File: src/rtl/seq_divider.sv
// Sequential restoring divider: one quotient bit per clock, valid/ready on both sides.
// Define SEQ_DIVIDER_SIGNED_EN to treat operands and results as two's complement.
module seq_divider #(
    parameter int WIDTH = 8
) (
    input  logic             clk,
    input  logic             rst,
    input  logic             in_valid,
    output logic             in_ready,
    input  logic [WIDTH-1:0] dividend,
    input  logic [WIDTH-1:0] divisor,
    output logic             out_valid,
    input  logic             out_ready,
    output logic [WIDTH-1:0] quotient,
    output logic [WIDTH-1:0] remainder,
    output logic             div_by_zero
);

    localparam int CW = (WIDTH > 1) ? $clog2(WIDTH) : 1;

    typedef enum logic [1:0] {
        IDLE,
        CALC,
        DONE
    } state_t;

    state_t           state_q;
    logic             in_ready_q;
    logic             out_valid_q;
    logic [WIDTH-1:0] quo_q;
    logic [WIDTH-1:0] rmd_q;
    logic             dbz_q;

    // Datapath: rem_q is the partial remainder, dvd_q shifts dividend bits out
    // at the top while quotient bits shift in at the bottom.
    logic [WIDTH:0]   rem_q;
    logic [WIDTH-1:0] dvd_q;
    logic [WIDTH-1:0] dsr_q;
    logic [CW-1:0]    cnt_q;

    logic [WIDTH:0]   shifted;
    logic [WIDTH:0]   trial;
    logic             fits;
    logic [WIDTH:0]   rem_d;
    logic [WIDTH-1:0] quo_d;
    logic [WIDTH-1:0] quo_fix;
    logic [WIDTH-1:0] rmd_fix;
    logic [WIDTH-1:0] dvd_mag;
    logic [WIDTH-1:0] dsr_mag;
    logic             last_step;

`ifdef SEQ_DIVIDER_SIGNED_EN
    logic neg_quo_q;
    logic neg_rem_q;
`endif

    // The restored remainder is always below the divisor, so its top bit is
    // only ever a borrow indicator during the trial step.
    logic unused_rem_msb;
    assign unused_rem_msb = rem_q[WIDTH];

    // NOTE: every always_comb output gets a default first so no latch is inferred.
    always_comb begin
        shifted   = {rem_q[WIDTH-1:0], dvd_q[WIDTH-1]};
        trial     = shifted - {1'b0, dsr_q};
        fits      = ~trial[WIDTH];
        rem_d     = fits ? trial : shifted;
        quo_d     = {dvd_q[WIDTH-2:0], fits};
        last_step = (cnt_q == CW'(WIDTH - 1));
`ifdef SEQ_DIVIDER_SIGNED_EN
        dvd_mag   = dividend[WIDTH-1] ? -dividend : dividend;
        dsr_mag   = divisor[WIDTH-1]  ? -divisor  : divisor;
        quo_fix   = neg_quo_q ? -quo_d : quo_d;
        rmd_fix   = neg_rem_q ? -rem_d[WIDTH-1:0] : rem_d[WIDTH-1:0];
`else
        dvd_mag   = dividend;
        dsr_mag   = divisor;
        quo_fix   = quo_d;
        rmd_fix   = rem_d[WIDTH-1:0];
`endif
    end

    // NOTE: sequential state uses non-blocking assignments only, so every
    // register samples pre-edge values regardless of statement order.
    always_ff @(posedge clk) begin
        if (rst) begin
            state_q     <= IDLE;
            in_ready_q  <= 1'b1;
            out_valid_q <= 1'b0;
            quo_q       <= '0;
            rmd_q       <= '0;
            dbz_q       <= 1'b0;
            rem_q       <= '0;
            dvd_q       <= '0;
            dsr_q       <= '0;
            cnt_q       <= '0;
`ifdef SEQ_DIVIDER_SIGNED_EN
            neg_quo_q   <= 1'b0;
            neg_rem_q   <= 1'b0;
`endif
        end else begin
            case (state_q)
                IDLE: begin
                    if (in_valid) begin
                        in_ready_q <= 1'b0;
                        rem_q      <= '0;
                        cnt_q      <= '0;
`ifdef SEQ_DIVIDER_SIGNED_EN
                        neg_quo_q  <= dividend[WIDTH-1] ^ divisor[WIDTH-1];
                        neg_rem_q  <= dividend[WIDTH-1];
`endif
                        if (divisor == '0) begin
                            state_q     <= DONE;
                            out_valid_q <= 1'b1;
                            quo_q       <= '1;
                            rmd_q       <= dividend;
                            dbz_q       <= 1'b1;
                            dvd_q       <= dividend;
                            dsr_q       <= '0;
                        end else begin
                            state_q <= CALC;
                            dvd_q   <= dvd_mag;
                            dsr_q   <= dsr_mag;
                        end
                    end
                end
                CALC: begin
                    rem_q <= rem_d;
                    dvd_q <= quo_d;
                    cnt_q <= cnt_q + CW'(1);
                    if (last_step) begin
                        state_q     <= DONE;
                        out_valid_q <= 1'b1;
                        quo_q       <= quo_fix;
                        rmd_q       <= rmd_fix;
                        dbz_q       <= 1'b0;
                    end
                end
                DONE: begin
                    if (out_ready) begin
                        state_q     <= IDLE;
                        out_valid_q <= 1'b0;
                        in_ready_q  <= 1'b1;
                    end
                end
                default: begin
                    state_q     <= IDLE;
                    out_valid_q <= 1'b0;
                    in_ready_q  <= 1'b1;
                end
            endcase
        end
    end

    assign in_ready    = in_ready_q;
    assign out_valid   = out_valid_q;
    assign quotient    = quo_q;
    assign remainder   = rmd_q;
    assign div_by_zero = dbz_q;

endmodule

File: config.mk
export PLATFORM = asap7
export DESIGN_NAME = seq_divider
export DESIGN_NICKNAME = d
export VERILOG_FILES = /design/src/rtl/seq_divider.sv
export SDC_FILE = /design/constraint.sdc
export NUM_CORES = 1
export LEC_CHECK = 0
export ABC_AREA = 1
export CORE_MARGIN = 0.75
export CORE_UTILIZATION = 65
export CORNER = BC
export CTS_CLUSTER_SIZE = 24
export DETAILED_ROUTE_END_ITERATION = 16
export DONT_BUFFER_PORTS = 1
export PLACE_DENSITY = 0.86
export SYNTH_ARGS = -nofsm -noshare
export SYNTH_HDL_FRONTEND = slang
export SYNTH_SLANG_ARGS = --single-unit
File: constraint.sdc
# times in ps, capacitances in fF
create_clock -name clk -period 560 [get_ports clk]
set_input_delay 84 -clock clk [delete_from_list [all_inputs] [get_ports clk]]
set_output_delay 84 -clock clk [all_outputs]
set_load 1 [all_outputs]
File: asap7_excerpts/config.mk
# Some lines of asap7/config.mk
# A value set with ?= is a default, which the design's own settings replace.
export DONT_USE_CELLS          = *x1p*_ASAP7* *xp*_ASAP7*
export DONT_USE_CELLS          += SDF* ICG*
export IO_PLACER_H             ?= M4
export IO_PLACER_V             ?= M5
export PLACE_DENSITY ?= 0.60
export MIN_ROUTING_LAYER       ?= M2
export MIN_CLK_ROUTING_LAYER   ?= M4
export MAX_ROUTING_LAYER       ?= M7
File: asap7_excerpts/tech.lef
# Some lines of asap7/lef/asap7_tech_1x_201209.lef
LAYER M2
  TYPE ROUTING ;
  DIRECTION HORIZONTAL ;
  WIDTH 0.018 ;
  PITCH 0.045 0.036 ;
END M2
LAYER M3
  TYPE ROUTING ;
  DIRECTION VERTICAL ;
  PITCH 0.036 ;
  WIDTH 0.018 ;
END M3
LAYER M4
  TYPE ROUTING ;
  DIRECTION HORIZONTAL ;
  PITCH 0.048 ;
  WIDTH 0.024 ;
END M4
LAYER M5
  TYPE ROUTING ;
  DIRECTION VERTICAL ;
  PITCH 0.048 ;
  WIDTH 0.024 ;
END M5
LAYER M6
  TYPE ROUTING ;
  DIRECTION HORIZONTAL ;
  PITCH 0.064 ;
  WIDTH 0.032 ;
END M6
LAYER M7
  TYPE ROUTING ;
  DIRECTION VERTICAL ;
  PITCH 0.064 ;
  WIDTH 0.032 ;
  TYPE ROUTING ;
  DIRECTION VERTICAL ;
END M7
# Some lines of asap7/lef/asap7sc7p5t_28_R_1x_220121a.lef
SITE asap7sc7p5t
  CLASS CORE ;
  SIZE 0.054 BY 0.270 ;
END asap7sc7p5t
File: asap7_excerpts/setRC.tcl
# Some lines of asap7/setRC.tcl
# Resistance in kohm and capacitance in fF, per um of wire. Final timing uses extracted values instead.
set_layer_rc -layer M2 -resistance 4.62311E-02 -capacitance 1.84542E-01
set_layer_rc -layer M3 -resistance 3.63251E-02 -capacitance 1.53955E-01
set_layer_rc -layer M4 -resistance 2.03083E-02 -capacitance 1.89434E-01
set_layer_rc -layer M5 -resistance 1.93005E-02 -capacitance 1.71593E-01
set_layer_rc -layer M6 -resistance 1.18619E-02 -capacitance 1.76146E-01
set_layer_rc -layer M7 -resistance 1.25311E-02 -capacitance 1.47030E-01
set_wire_rc -signal -resistance 3.23151E-02 -capacitance 1.73323E-01
set_wire_rc -clock -resistance 5.13971E-02 -capacitance 1.44549E-01
File: asap7_excerpts/cells.lib
/* An excerpt, not the whole library; the values are those that the flow read. Cells: for some kinds
   of gate, the type with the most instances after synthesis (run 1). It also covers part of the
   worst setup path after synthesis (run 1). Delay tables are given for some arcs of that path, cut
   to the rows and columns near its slews and loads. Where several tables fit an arc's edges, the
   slowest sets its delay; tables that set no delay on this path are left out. Further tables are
   examples, with their first few index points only. Units and nominal conditions, the same in each
   file, are given once. Everything else is left out. */
/* asap7/lib/NLDM/asap7sc7p5t_AO_RVT_FF_nldm_211120.lib.gz */
library (asap7sc7p5t_AO_RVT_FF_nldm_211120) {
  delay_model : table_lookup;
  capacitive_load_unit (1,ff);
  leakage_power_unit : "1pW";
  time_unit : "1ps";
  voltage_unit : "1V";
  input_threshold_pct_fall : 50;
  input_threshold_pct_rise : 50;
  nom_temperature : 0;
  nom_voltage : 0.77;
  output_threshold_pct_fall : 50;
  output_threshold_pct_rise : 50;
  slew_lower_threshold_pct_fall : 10;
  slew_lower_threshold_pct_rise : 10;
  slew_upper_threshold_pct_fall : 90;
  slew_upper_threshold_pct_rise : 90;
  operating_conditions (PVT_0P77V_0C) {
    process : 1;
    temperature : 0;
    voltage : 0.77;
  }
  lu_table_template (delay_template_7x7_x1) {
    variable_1 : input_net_transition;
    variable_2 : total_output_net_capacitance;
  }
  cell (AOI21x1_ASAP7_75t_R) {
    area : 0.11664;
    pin (Y) {
      direction : output;
      function : "(!A1 * !B) + (!A2 * !B)";
      timing () {
        related_pin : "B";
        timing_sense : negative_unate;
        timing_type : combinational;
        when : "(A1 * !A2)";
        cell_rise (delay_template_7x7_x1) {
          index_1 ("5, 10, 20, 40");
          index_2 ("0.36, 0.72, 1.44");
          values ( \
            "6.58224, 7.57425, 9.47029", \
            "8.05003, 9.04459, 10.9626", \
            "10.1169, 11.4443, 13.8547", \
            "12.9424, 14.6526, 17.8209" \
          );
        }
      }
    }
    pin (A1) {
      direction : input;
      capacitance : 1.23979;
    }
    pin (A2) {
      direction : input;
      capacitance : 1.08977;
    }
    pin (B) {
      direction : input;
      capacitance : 1.24162;
    }
  }
}
/* asap7/lib/NLDM/asap7sc7p5t_INVBUF_RVT_FF_nldm_220122.lib.gz */
library (asap7sc7p5t_INVBUF_RVT_FF_nldm_211120) {
  lu_table_template (delay_template_7x7_x1) {
    variable_1 : input_net_transition;
    variable_2 : total_output_net_capacitance;
  }
  cell (INVx1_ASAP7_75t_R) {
    area : 0.04374;
    leakage_power () {
      value : 32.6162;
    }
    pin (Y) {
      direction : output;
      function : "!A";
      timing () {
        related_pin : "A";
        timing_sense : negative_unate;
        timing_type : combinational;
        cell_fall (delay_template_7x7_x1) {
          index_1 ("5, 10, 20, 40");
          index_2 ("1.44, 2.88, 5.76");
          values ( \
            "6.37879, 9.72935, 16.3992", \
            "7.93671, 11.3697, 17.9746", \
            "10.1602, 14.3589, 21.2492", \
            "13.0167, 18.6943, 27.2499" \
          );
        }
      }
    }
    pin (A) {
      direction : input;
      capacitance : 0.683716;
    }
  }
}
/* asap7/lib/NLDM/asap7sc7p5t_SIMPLE_RVT_FF_nldm_211120.lib.gz */
library (asap7sc7p5t_SIMPLE_RVT_FF_nldm_250407) {
  lu_table_template (delay_template_7x7) {
    variable_1 : input_net_transition;
    variable_2 : total_output_net_capacitance;
  }
  cell (AND2x2_ASAP7_75t_R) {
    area : 0.08748;
    pin (Y) {
      direction : output;
      function : "(A * B)";
      timing () {
        related_pin : "A";
        timing_sense : positive_unate;
        timing_type : combinational;
        cell_rise (delay_template_7x7) {
          index_1 ("20, 40, 80");
          index_2 ("1.44, 2.88");
          values ( \
            "17.3846, 19.9057", \
            "19.8962, 22.4671", \
            "23.2849, 25.939" \
          );
        }
      }
    }
    pin (A) {
      direction : input;
      capacitance : 0.565527;
    }
    pin (B) {
      direction : input;
      capacitance : 0.577011;
    }
  }
  cell (NAND2x1_ASAP7_75t_R) {
    area : 0.08748;
    pin (Y) {
      direction : output;
      function : "(!A) + (!B)";
      timing () {
        related_pin : "A";
        timing_sense : negative_unate;
        timing_type : combinational;
        cell_rise (delay_template_7x7) {
          index_1 ("10, 20, 40");
          index_2 ("1.44, 2.88");
          values ( \
            "11.4082, 15.3268", \
            "14.6909, 18.764", \
            "19.5726, 24.8797" \
          );
        }
      }
    }
    pin (A) {
      direction : input;
      capacitance : 1.07898;
    }
    pin (B) {
      direction : input;
      capacitance : 1.08055;
    }
  }
  cell (NOR2x1_ASAP7_75t_R) {
    area : 0.08748;
    cell_leakage_power : 45.8729;
    leakage_power () {
      value : 45.8729;
    }
    pin (Y) {
      direction : output;
      function : "(!A * !B)";
    }
    pin (A) {
      direction : input;
      capacitance : 1.08944;
    }
    pin (B) {
      direction : input;
      capacitance : 1.10419;
    }
  }
}
/* asap7/lib/NLDM/asap7sc7p5t_SEQ_RVT_FF_nldm_220123.lib */
library (asap7sc7p5t_SEQ_RVT_FF_nldm_220123) {
  power_lut_template (passive_power_template_7x1) {
    variable_1 : input_transition_time;
  }
  cell (DFFHQNx1_ASAP7_75t_R) {
    area : 0.2916;
    leakage_power () {
      value : 150.698;
    }
    pin (QN) {
      direction : output;
      function : "IQN";
    }
    pin (CLK) {
      direction : input;
      capacitance : 0.52201;
      internal_power () {
        when : "(!D * !QN)";
        fall_power (passive_power_template_7x1) {
          index_1 ("5, 10, 20");
          values ( \
            "0.729938, 0.724046, 0.718802" \
          );
        }
      }
    }
    pin (D) {
      direction : input;
      capacitance : 0.62135;
    }
    ff (IQN,IQNN) {
      clocked_on : "CLK";
      next_state : "!D";
    }
  }
}
Word-level counts from Yosys, hierarchy flattened
Cells that the tools add are included.
{"block": "op_classes", "muxes": 31, "reduce_logical": 9, "bitwise_logic": 2, "n_eq_ne": 7, "add_sub_neg": 2}
{"cell": "$mux 8", "count": 10}
{"cell": "$pmux 8 s2", "count": 4}
{"cell": "$sub 9x8->9", "count": 1}
{"cell": "$logic_not 8->1", "count": 1}
{"cell": "$mux 2", "count": 4}
{"cell": "$ne 2x2->1 const B", "count": 4}
{"cell": "$reduce_and 4->1", "count": 2}
{"cell": "$mux 1", "count": 7}
{"cell": "$pmux 1 s3", "count": 2}
{"cell": "$pmux 2 s3", "count": 1}
{"cell": "$pmux 3 s2", "count": 1}
{"cell": "$reduce_and 3->1", "count": 2}
{"cell": "$reduce_and 2->1", "count": 2}
{"cell": "$add 3x1->3 const B", "count": 1}
{"cell": "$eq 3x3->1 const B", "count": 1}
{"cell": "$mux 3", "count": 1}
{"cell": "$eq 2x1->1 const B", "count": 1}
{"cell": "$eq 2x2->1 const B", "count": 1}
{"cell": "$logic_not 2->1", "count": 1}
{"cell": "$not 1->1", "count": 2}
{"cell": "$pmux 1 s2", "count": 1}
{"cell": "$reduce_bool 2->1", "count": 1}
{"block": "word_totals", "wordCells": 61, "reg_bits": 48, "in_bits": 20, "out_inout_bits": 19}

Longest topological paths before layout
Gate-level depths: netlist (run 1).
{"block": "depth", "ltp_word": 4, "depth_mapped": 13, "depth_no_buf": 13}

Worst setup path before layout (run 1)
OpenSTA, ideal clock, no wires.
{"block": "synth_path", "kind": "input-to-reg", "from": "input port in_valid", "to": "register dvd_q[7]", "setup_ps": 14.9, "cell_stages": 8, "slack_ps": 322.1, "t_arrival_ps": 222.9, "path_buffers": 2, "required_time_ps": 545.1, "cell_sequence": "INVx1 -> NAND2x1 -> AND2x2 -> BUFx2 -> INVx1 -> BUFx2 -> AO21x1 -> AOI21x1"}
{"block": "synth_via", "elab_chain_cells": 2}
{"element": "start, declared", "line": "8", "text": "input logic in_valid,"}
{"element": "$ne 2x2->1 (no source line)"}
{"element": "$reduce_and 2->1 (no source line)"}
{"element": "end signal, assigned", "line": "118", "text": "dvd_q <= dividend;"}
{"element": "end signal, assigned", "line": "122", "text": "dvd_q <= dvd_mag;"}
{"element": "end signal, assigned", "line": "129", "text": "dvd_q <= quo_d;"}
{"element": "end, declared", "line": "37", "text": "logic [WIDTH-1:0] dvd_q;"}
Every way passes these cells.
A chain may end at the register's enable or synchronous reset.

Worst setup path in the final report (run 1)
{"block": "layout_path", "from": "register state_q[1]", "to": "register rmd_q[7], in the netlist remainder[7]"}
{"block": "layout_via", "elab_chain_cells": 3, "word_cells_on_any_way": 8, "classes_between": "4 x eq/ne; 1 x mux; 3 x reduce/logical"}
{"element": "start, declared", "line": "27", "text": "state_t state_q;"}
{"element": "start signal, assigned", "line": "87", "text": "state_q <= IDLE;"}
{"element": "start signal, assigned", "line": "113", "text": "state_q <= DONE;"}
{"element": "start signal, assigned", "line": "121", "text": "state_q <= CALC;"}
{"element": "$eq 2x1->1 or $logic_not 2->1 (tied branches)", "line": "102", "text": "case (state_q)"}
{"element": "$ne 2x2->1 (no source line) or $reduce_bool 2->1 (tied branches)"}
{"element": "$reduce_and 4->1 (no source line)"}
{"element": "end signal, assigned", "line": "116", "text": "rmd_q <= dividend;"}
{"element": "end signal, assigned", "line": "135", "text": "rmd_q <= rmd_fix;"}
{"element": "end, declared", "line": "31", "text": "logic [WIDTH-1:0] rmd_q;"}
Parallel ways exist; a longest one is shown, timed or not.

Use of the excerpt's cells after synthesis (run 1)
{"cell_type": "INVx1", "count": 51, "area_um2": 2.231}
{"cell_type": "DFFHQNx1", "count": 48, "area_um2": 13.997}
{"cell_type": "NOR2x1", "count": 46, "area_um2": 4.024}
{"cell_type": "AOI21x1", "count": 31, "area_um2": 3.616}
{"cell_type": "NAND2x1", "count": 25, "area_um2": 2.187}
{"cell_type": "AND2x2", "count": 11, "area_um2": 0.962}
{"cell_type": "types not in the excerpt (22)", "count": 137, "area_um2": 14.740}
{"cell_type": "total", "count": 349, "area_um2": 41.757}

Cell delays on the worst setup path before layout (run 1)
OpenSTA, ideal clock, no wires.
{"block": "synth_launch", "kind": "input-to-reg", "port_arrival_ps": 84.0}
{"cell_type": "INVx1", "pins": "A -> Y", "edges": "rise -> fall", "in_slew_ps": 0.0, "fanout": 6, "load_cap_fF": 4.11, "arc_delay_ps": 11.0, "out_arrival_ps": 95.0}
{"cell_type": "NAND2x1", "pins": "A -> Y", "edges": "fall -> rise", "in_slew_ps": 21.0, "fanout": 3, "load_cap_fF": 2.73, "arc_delay_ps": 18.6, "out_arrival_ps": 113.6}
{"cell_type": "AND2x2", "pins": "A -> Y", "edges": "rise -> rise", "in_slew_ps": 23.6, "fanout": 1, "load_cap_fF": 0.58, "arc_delay_ps": 16.3, "out_arrival_ps": 129.9}
{"cell_type": "BUFx2", "pins": "A -> Y", "edges": "rise -> rise", "in_slew_ps": 6.3, "fanout": 9, "load_cap_fF": 9.88, "arc_delay_ps": 25.2, "out_arrival_ps": 155.1}
{"cell_type": "INVx1", "pins": "A -> Y", "edges": "rise -> fall", "in_slew_ps": 32.0, "fanout": 3, "load_cap_fF": 2.29, "arc_delay_ps": 14.9, "out_arrival_ps": 170.0}
{"cell_type": "BUFx2", "pins": "A -> Y", "edges": "fall -> fall", "in_slew_ps": 18.4, "fanout": 10, "load_cap_fF": 6.29, "arc_delay_ps": 24.3, "out_arrival_ps": 194.3}
{"cell_type": "AO21x1", "pins": "A1 -> Y", "edges": "fall -> fall", "in_slew_ps": 18.7, "fanout": 1, "load_cap_fF": 1.24, "arc_delay_ps": 19.8, "out_arrival_ps": 214.1}
{"cell_type": "AOI21x1", "pins": "B -> Y", "edges": "fall -> rise", "in_slew_ps": 10.1, "fanout": 1, "load_cap_fF": 0.62, "arc_delay_ps": 8.8, "out_arrival_ps": 222.9}
{"block": "synth_capture", "t_arrival_ps": 222.9, "required_time_ps": 545.1, "slack_ps": 322.1}

==> results of run 1 <==
-- routing by layer --
layer  share of wire, %  track usage [%]  up-vias
M6                    0                0        0
M5                  2.4             2.21        0
M3                   49             19.0      141
M7                    0                0        -
M1                    -                -     1095
M4                   10             3.04       30
M2                   38             22.5     1404
-- cells in the mapped netlist --
cell type  number
INVx1          51
DFFHQNx1       48
NOR2x1         46
AOI21x1        31
OA21x2         31
AO21x1         30
NAND2x1        25
OAI21x1        12
AND2x2         11
BUFx2          11
XOR2x2         10
OA211x2         9
OR4x1           7
XNOR2x2         5
BUFx3           3
AND3x1          2
BUFx4f          2
BUFx6f          2
INVx2           2
NOR2x2          2
OR3x1           2
AND4x1          1
AOI221x1        1
FAx1            1
INVx3           1
MAJx2           1
NAND2x2         1
XOR2x1          1
-- sequential cells by signal (all words and copies together), names as in the netlist --
name	flops
in_ready	1
state_q	2
quotient	8
dvd_q	8
cnt_q	3
div_by_zero	1
dsr_q	8
remainder	8
rem_q	8
out_valid	1
-- critical path: cells and delay by family (launching register included) --
| kind | cells | cell delay, ps |
|---|---|---|
| buffers and inverters | 2 | 66 |
| AOI/OAI and AO/OA | 3 | 60 |
| DFF | 1 | 67 |
| and+or+nand+nor | 4 | 114 |
-- metrics by stage --
step,setup slack [ps],instance area [um2],power (mW),util (%),hold slack (ps)
4_1_cts,234,42.7,0.510,68.2,33.4
3_5_place_dp,234,41.9,0.440,66.9,45.7
5_1_grt,210,42.7,0.527,68.2,36.4
2_1_floorplan,322,41.8,0.429,-,43.5
6_report,231,42.7,0.510,68.2,37.4
3_3_place_gp,243,41.9,0.437,66.9,44.7
-- power by group --
part           internal, mW  switching, mW
logic                 0.105          0.130
registers             0.175         0.0243
clock network        0.0306         0.0447
total                 0.311          0.199
-- path summary, 6_finish.rpt --
check,from,endpoint,slack [ps],cells past startpoint
max,state_q[1],remainder[7],231,9
min,rst,state_q[1],37,1
max reg2reg,state_q[1],remainder[7],231,9
min reg2reg,dvd_q[6],dvd_q[6],47,2
-- logic make-up (layout without fill, tap and decap cells) --
family                     count (synthesis)  after routing  share of synthesized area [%]
buffers and inverters                     72             62                           9.60
adders and majority gates                  2              2                          0.803
xor gates and xnor gates                  16             16                           6.18
AOI/OAI and AO/OA                        114            114                           28.9
DFF                                       48             48                           33.5
and+or+nand+nor                           97             97                           21.0
-- final cells by class --
cell class / instances / area, um2 / share of cell area, %
clock inverter: 1 / 0.117 / 0.273
tap: 58 / 1.69 / 3.96
sequential: 48 / 14.0 / 32.8
clock buffer: 7 / 0.714 / 1.67
multi-input combinational: 229 / 23.8 / 55.6
inverter: 54 / 2.42 / 5.67
==> out/qor.yml, run 1 <==
cts:
  tritoncts: "done"
  htree_levels: 2
  cts_setup_buffers: 0
  postCtsHoldBufs: 0
  cts.path.max_buffers: 2
  insertion_delay_ps: 43
  path_clk_slew_ps: 33
  clock_sinks: 48
  cts-resized-gates: 0
  cts_root_buf: "BUFx2"
  cts_buffers: 5
placement:
  place_inst: 389
  port_buffers: 0
  dpl.hpwl_um: 518
  gp_congestion: 0.573
global_route:
  grt_use_total_pct: 9.61
  grt_pass1_wl_mm: 1.11
  grt_pass1_vias: 2530
  grt_max_degree: 28
  grt.overflow.total: 0
synth:
  synth_area_um2: 41.8
  yosys.area.top_type: "DFFHQNx1"
  synthTopCellsByArea: "DFFHQNx1, NOR2x1, AOI21x1"
  synth-seq-area-share_pct: 33.5
  synth_cell_type_count: 28
  synthCells: 349
  synth_top_area_share_pct: 33.5
  ys_warn_count: 1
  syn_nets: 370
  synth_seq_cells: 48
  synth_area_per_cell_um2: 0.120
power_and_ir_drop:
  power_density_mw_per_mm2: 11900
  vdd_drop_max_mv: 2.85
  leakage_nw: 25.5
timing:
  finalClockSkew_ps: 4.64
  hold_viol_final: 0
  setup_violations: 0
  layout_min_cycle_time_ps: 329
  worst_pin_slew_ps: 121
  relSlewSlack_pct: 62.1
  finalSetupTns_ps: 0
  fin_crit_sh_pct: 58.8
  maxClockFrequency_mhz: 3040
  grt_setup_unrepaired: "false"
  slew_viol_final: 0
die:
  core_area_um2: 62.6
  chipWidth_um: 9.52
  die_y_um: 9.52
  num_rows: 29
  io_pins: 39
  start_util_pct: 66.7
  dieArea_um2: 90.5
layout:
  final_cell_mix: "INVx1, DFFHQNx1, NOR2x1"
  syn2layout_area_growth_pct: 2.23
  stdcell_count: 397
  diodes: 0
  layout_commonest_cell: "INVx1"
  nNetsFinal: 359
  drive_above_1_share_pct: 23.9
  nFillCells: 334
route:
  routed_wl_um: 660
  m4WireLength_um: 69
  drt-initial-drc-count: 36
  vias: 2670
  ant_nets: 0
  drc: 0
  firstDrtPassIters: 2
  avgViaCountPerCell: 6.73
  m3_wirelength_um: 322
  wl_m2_um: 251
  wire_per_inst_um: 1.66
setup_path:
  cp_cell_sequence: "INVx1 -> NOR2x2 -> OA21x2 -> NOR2x1 -> NAND2x1 -> NOR2x1 -> INVx3 -> AO21x1 -> AOI21x1"
  path_class: "register to register"
  crit_path_max_fanout: 21
  max_stage_delay_ps: 67
  cp.required_ps: 592
  worst_path_most_repeated_cell: "NOR2x1"
  worst_path_max_delay_cell: "DFFHQNx1"
  crit_arrival_ps: 361
  endpoint_kind: "register"
  startpoint_type: "register"
hold_path:
  hold_class: "primary input to register"
job:
  drv_cap: 0
run_status:
  status: "finished clean"
Power figures use the tool's default switching activity.
==> run 2, diff against run 1 <==
--- a/config.mk
+++ b/config.mk
@@ -7,12 +7,12 @@
 export LEC_CHECK = 0
 export ABC_AREA = 1
 export CORE_MARGIN = 0.75
-export CORE_UTILIZATION = 65
+export CORE_UTILIZATION = 57
 export CORNER = BC
 export CTS_CLUSTER_SIZE = 24
 export DETAILED_ROUTE_END_ITERATION = 16
 export DONT_BUFFER_PORTS = 1
-export PLACE_DENSITY = 0.86
+export PLACE_DENSITY = 0.8
 export SYNTH_ARGS = -nofsm -noshare
 export SYNTH_HDL_FRONTEND = slang
 export SYNTH_SLANG_ARGS = --single-unit
==> constraint.sdc (replaced) <==
# times in ps, capacitances in fF
create_clock -name clk -period 285 [get_ports clk]
set_input_delay 42.75 -clock clk [delete_from_list [all_inputs] [get_ports clk]]
set_output_delay 42.75 -clock clk [all_outputs]
set_load 1 [all_outputs]
==> out/qor.yml, run 2 (same netlist as run 1, synthesis figures left out) <==
run_status:
  status: "finished clean"  # unchanged
setup_path:
  path_class: "register to register"  # unchanged
  crit_arrival_ps: 290  # was 361 ps
  cp.required_ps: 315  # was 592 ps
  startpoint_type: "register"  # unchanged
  endpoint_kind: "register"  # unchanged
  crit_path_max_fanout: 9  # was 21
  r2r_setup_slack_ps: 25  # was 231 ps
cts:
  htree_levels: 2  # unchanged
  tritoncts: "done"  # unchanged
  path_clk_slew_ps: 34  # was 33 ps
  cts_setup_buffers: 0  # unchanged
  insertion_delay_ps: 43  # about the same
  cts.path.max_buffers: 2  # unchanged
  clock_sinks: 48  # unchanged
  cts_root_buf: "BUFx2"  # unchanged
  cts_buffers: 5  # unchanged
timing:
  hold_viol_final: 0  # unchanged
  finalSetupTns_ps: 0  # unchanged
  fin_crit_sh_pct: 91.3  # was 58.8%
  relSlewSlack_pct: 63.9  # was 62.1%
  maxClockFrequency_mhz: 3840  # was 3040 MHz
  finalClockSkew_ps: 4.03  # was 4.64 ps
  worst_pin_slew_ps: 115  # was 121 ps
  setup_violations: 0  # unchanged
  grt_setup_unrepaired: "false"  # unchanged
  layout_min_cycle_time_ps: 260  # was 329 ps
  slew_viol_final: 0  # unchanged
die:
  core_area_um2: 71.4  # was 62.6 um2
  die_y_um: 10.1  # was 9.52 um
  io_pins: 39  # unchanged
  num_rows: 31  # was 29
  start_util_pct: 58.5  # was 66.7%
  chipWidth_um: 10.1  # was 9.52 um
  dieArea_um2: 101  # was 90.5 um2
placement:
  port_buffers: 0  # unchanged
  place_area_um2: 42.3  # was 41.9 um2
  dpl.hpwl_um: 540  # was 518 um
  gp_congestion: 0.572  # was 0.573
power_and_ir_drop:
  seq_power_share_pct: 39.9  # was 39.1%
  leakage_nw: 25.6  # was 25.5 nW
  switching_power_uw: 390  # was 199 uW
  vdd_drop_max_mv: 4.53  # was 2.85 mV
  power_switching_share_pct: 40.0  # was 39.0%
  p_clk_share_pct: 11.5  # was 14.8%
  combPwrFrac_pct: 48.6  # was 46.2%
  p_int_uw: 584  # was 311 uW
  power_density_mw_per_mm2: 22600  # was 11900 mW/mm2
global_route:
  grt.overflow.total: 0  # unchanged
  grt_use_total_pct: 8.79  # was 9.61%
  grt_pass1_vias: 2578  # was 2530
  grt_max_degree: 23  # was 28
  grt_pass1_wl_mm: 1.12  # was 1.11 mm
route:
  drt-initial-drc-count: 21  # was 36
  avgViaCountPerCell: 6.81  # was 6.73
  routed_wl_um: 697  # was 660 um
  vias: 2765  # was 2670
  drc: 0  # unchanged
  wire_per_inst_um: 1.72  # was 1.66 um
  firstDrtPassIters: 3  # was 2
  ant_nets: 0  # unchanged
layout:
  layout_commonest_cell: "INVx1"  # unchanged
  nNetsFinal: 365  # was 359
  final_design_area_no_fill_um2: 43.0  # was 42.7 um2
  diodes: 0  # unchanged
  final_cell_mix: "INVx1, DFFHQNx1, NOR2x1"  # unchanged
  final_util_pct: 60.2  # was 68.2%
  drive_above_1_share_pct: 25.0  # was 23.9%
  syn2layout_area_growth_pct: 2.93  # was 2.23%
  nFillCells: 392  # was 334
hold_path:
  hold_class: "primary input to register"  # unchanged
job:
  drv_cap: 0  # unchanged
==> run 2: cell types whose count changed in the layout (fill, tap and decap cells not counted), sizes merged <==
cell  before  now
BUF        7   11
INV       55   56
==> run 2: timing repair <==
item,CTS,global route
hold buffers,1,1
gates resized for setup,0,0
setup endpoints to repair,0,0
endpoints found under the hold margin,10,5
==> run 2: path summary, 6_finish.rpt <==
check,start,endpoint,cells past startpoint
worst min-delay path,rst,remainder[2],2
worst min register to register,remainder[3],remainder[3],2
worst max-delay path,dvd_q[7],rem_q[6],11
worst max register to register,dvd_q[7],rem_q[6],11
==> run 2: layout make-up <==
type | count | area [um2] | area share (%)
flip-flops and latches | 48 | 14.0 | 32.6
clock buffers | 5 | 0.365 | 0.848
repair buffers | 6 | 0.496 | 1.15
well taps | 62 | 1.81 | 4.21
inverters | 54 | 2.42 | 5.63
clock inverters | 2 | 0.146 | 0.339
multi-input cells | 229 | 23.8 | 55.3
==> run 2: critical path, cell delays in order (launching register included) <==
cell,delay (ps)
DFFHQNx1,53
NAND2x1,20
INVx1,11
FAx1,31
OAI21x1,16
AOI21x1,18
NAND2x1,13
AOI21x1,12
OAI21x1,28
NOR2x1,16
NOR2x1,16
AOI21x1,10
==> run 2: per-stage QoR <==
step                      total power, mW  setup slack, ps  hold slack (ps)  std cells
after floorplan                     0.844             51.1             43.5        349
after global placement              0.866             34.0             39.9        397
after detailed placement            0.871             30.5             40.5        397
after CTS                           0.975             26.0             1.56        405
after global routing                 1.01             14.0            0.190        406
final                               0.973             24.7             2.98        406
==> run 2: metal layers <==
layer | wire length (um) | GRT usage, % | vias up
M2 | 273 | 20.0 | 1482
M6 | 0 | 0 | 0
M5 | 20 | 2.54 | 0
M3 | 337 | 17.6 | 147
M4 | 65 | 2.68 | 30
M7 | 0 | 0 | -
M1 | - | - | 1106
==> run 2: power by group through the flow <==
stage | registers (mW) | clock network (mW) | logic [mW]
after floorplan | 0.389 | 0 | 0.455
after detailed placement | 0.400 | 0 | 0.471
after CTS | 0.389 | 0.113 | 0.473
after global placement | 0.399 | 0 | 0.467
final | 0.389 | 0.112 | 0.473
after global routing | 0.393 | 0.120 | 0.495
==> run 3, diff against run 2 <==
--- a/config.mk
+++ b/config.mk
@@ -5,7 +5,7 @@
 export SDC_FILE = /design/constraint.sdc
 export NUM_CORES = 1
 export LEC_CHECK = 0
-export ABC_AREA = 1
+export ABC_AREA = 0
 export CORE_MARGIN = 0.75
 export CORE_UTILIZATION = 57
 export CORNER = BC
==> constraint.sdc (replaced) <==
# times in ps, capacitances in fF
create_clock -name clk -period 285 [get_ports clk]
set_input_delay 71.25 -clock clk [delete_from_list [all_inputs] [get_ports clk]]
set_output_delay 71.25 -clock clk [all_outputs]
set_load 1 [all_outputs]
==> out/qor.yml, run 3 <==
global_route:
  grt_pass1_vias: 2315  # was 2578
  grt_max_degree: 28  # was 23
  grt.overflow.total: 0  # unchanged
  grt_pass1_wl_mm: 1.06  # was 1.12 mm
  grt_use_total_pct: 8.41  # was 8.79%
layout:
  drive_above_1_share_pct: 23.3  # was 25.0%
  layout_commonest_cell: "DFFHQNx1"  # was INVx1
  final_design_area_no_fill_um2: 40.0  # was 43.0 um2
  syn2layout_area_growth_pct: 3.82  # was 2.93%
  final_cell_mix: "DFFHQNx1, INVx1, NAND2x1"  # was INVx1, DFFHQNx1, NOR2x1
  diodes: 0  # unchanged
  nNetsFinal: 307  # was 365
  nFillCells: 334  # was 392
synth:
  synth_top_area_share_pct: 36.3  # was 33.5%
  synthTopCellsByArea: "DFFHQNx1, OA211x2, NAND2x1"  # was DFFHQNx1, NOR2x1, AOI21x1
  synth_cell_type_count: 34  # was 28
  ys_warn_count: 1  # unchanged
  ys.flop_type: "DFFHQNx1"  # unchanged
  syn_nets: 313  # was 370
  synthCells: 292  # was 349
  synth_seq_cells: 48  # unchanged
  synth_commonest_cells: "DFFHQNx1, INVx1, NAND2x1"  # was INVx1, DFFHQNx1, NOR2x1
  synth-seq-area-share_pct: 36.3  # was 33.5%
  synth-compound-area-share_pct: 31.1  # was 28.9%
  synth_xor_area_share_pct: 6.02  # was 6.18%
  synth_adder_area_share_pct: 2.57  # was 0.803%
  yosys.cell_count.top_type: "DFFHQNx1"  # was INVx1
  synth_area_um2: 38.5  # was 41.8 um2
  yosys.area.top_type: "DFFHQNx1"  # unchanged
  synth_area_per_cell_um2: 0.132  # was 0.120 um2
  yosys.area_share.simple_pct: 15.0  # was 21.0%
  async_flop_share_pct: 0  # unchanged
  synth_comb_area_leader: "compound AO/OA/AOI/OAI gates"  # unchanged
route:
  ant_nets: 0  # unchanged
  drt-initial-drc-count: 57  # was 21
  avgViaCountPerCell: 7.41  # was 6.81
  wire_per_inst_um: 1.85  # was 1.72 um
  drc: 0  # unchanged
  routed_wl_um: 641  # was 697 um
  firstDrtPassIters: 3  # unchanged
  vias: 2571  # was 2765
power_and_ir_drop:
  power_density_mw_per_mm2: 21700  # was 22600 mW/mm2
  seq_power_share_pct: 43.3  # was 39.9%
  p_int_uw: 546  # was 584 uW
  vdd_drop_max_mv: 4.68  # was 4.53 mV
  switching_power_uw: 320  # was 390 uW
  combPwrFrac_pct: 42.2  # was 48.6%
  leakage_nw: 22.5  # was 25.6 nW
  p_clk_share_pct: 14.6  # was 11.5%
  power_switching_share_pct: 36.9  # was 40.0%
setup_path:
  cp.required_ps: 314  # was 315 ps
  startpoint_type: "register"  # unchanged
  path_class: "register to register"  # unchanged
  crit_path_max_fanout: 20  # was 9
  endpoint_kind: "register"  # unchanged
  crit_arrival_ps: 299  # was 290 ps
cts:
  cts.path.max_buffers: 2  # unchanged
  tritoncts: "done"  # unchanged
  clock_sinks: 48  # unchanged
  path_clk_slew_ps: 34  # about the same
  cts_buffers: 5  # unchanged
  cts_root_buf: "BUFx2"  # unchanged
  htree_levels: 2  # unchanged
  postCtsHoldBufs: 0  # was 1
  cts_setup_buffers: 0  # unchanged
  cts-resized-gates: 0  # unchanged
  insertion_delay_ps: 43  # about the same
timing:
  finalClockSkew_ps: 5.14  # was 4.03 ps
  whs_ps: 20.2  # was 2.98 ps
  fin_crit_sh_pct: 94.8  # was 91.3%
  layout_min_cycle_time_ps: 270  # was 260 ps
  maxClockFrequency_mhz: 3700  # was 3840 MHz
  worst_pin_slew_ps: 103  # was 115 ps
  relSlewSlack_pct: 67.7  # was 63.9%
  hold_viol_final: 0  # unchanged
  setup_violations: 0  # unchanged
  slew_viol_final: 0  # unchanged
  finalSetupTns_ps: 0  # unchanged
  grt_setup_unrepaired: "false"  # unchanged
die:
  core_area_um2: 66.5  # was 71.4 um2
  num_rows: 30  # was 31
  dieArea_um2: 94.5  # was 101 um2
  die_y_um: 9.72  # was 10.1 um
  start_util_pct: 57.9  # was 58.5%
  io_pins: 39  # unchanged
  chipWidth_um: 9.72  # was 10.1 um
placement:
  port_buffers: 0  # unchanged
  place_area_um2: 39.3  # was 42.3 um2
  dpl.hpwl_um: 478  # was 540 um
  gp_congestion: 0.541  # was 0.572
hold_path:
  hold_class: "primary input to register"  # unchanged
run_status:
  status: "finished clean"  # unchanged
job:
  drv_cap: 0  # unchanged
## run 3: cell types whose count changed in the layout (fill, tap and decap cells not counted), sizes merged, moves of 10 or more
cell and delta:
AO21 -15, AO221 +10, AOI21 -26, AOI211 +13, NOR2 -40, OA21 -25, OA211 +14
## run 3: routing by layer
| metal | routed length [um] | track usage, % | up-vias |
|---|---|---|---|
| M3 | 309 | 16.9 | 145 |
| M1 | - | - | 993 |
| M5 | 19 | 1.94 | 0 |
| M4 | 54 | 2.74 | 26 |
| M7 | 0 | 0 | - |
| M6 | 0 | 0 | 0 |
| M2 | 257 | 19.1 | 1407 |
## run 3: worst max-delay path, cell delays in order, from the launching register on
cell and delay, ps:
DFFHQNx1 47, INVx1 11, AND2x2 17, FAx1 19, MAJx2 28, OAI21x1 15, AO31x2 20, XNOR2x1 17
BUFx6f 22, OR2x2 19, XNOR2x2 28, OAI22x1 9
## run 3: power groups by stage
stage,clock network (mW),logic (mW),registers (mW)
2_1_floorplan,0,0.352,0.376
3_3_place_gp,0,0.364,0.384
3_5_place_dp,0,0.366,0.385
4_1_cts,0.126,0.367,0.375
5_1_grt,0.134,0.383,0.379
6_report,0.126,0.365,0.375
## run 3: layout make-up
type,instances,area [um2],share of cell area [%]
clock inverters,2,0.175,0.437
multi-input cells,180,21.1,52.6
well taps,60,1.75,4.37
inverters,47,2.07,5.18
repair buffers,4,0.467,1.17
clock buffers,6,0.481,1.20
flip-flops and latches,48,14.0,35.0
## run 3: path summary, 6_finish.rpt
check	startpoint	end	slack, ps	cells past startpoint
max	dsr_q[0]	rem_q[0]	15	11
min	rst	div_by_zero	20	1
max reg2reg	dsr_q[0]	rem_q[0]	15	11
min reg2reg	rem_q[7]	rem_q[7]	41	1
## run 3: cell families (layout without fill, tap and decap cells)
| family | count (synthesis) | after routing |
|---|---|---|
| adder cells (fa/ha/maj) | 7 | 7 |
| buffers and inverters | 64 | 59 |
| XOR/XNOR | 14 | 14 |
| flip-flops | 48 | 48 |
| AND/OR/NAND/NOR | 64 | 64 |
| AO/OA/AOI/OAI | 95 | 95 |
## run 3: stage by stage
stage	power (mW)	worst slack (ps)	util, %	instances
global route	0.895	8.46	60.2	347
CTS	0.868	17.4	60.2	347
detailed placement	0.751	23.1	59.2	339
finish	0.866	14.8	60.2	347
floorplan	0.728	36.7	-	292
global placement	0.748	25.4	59.2	339
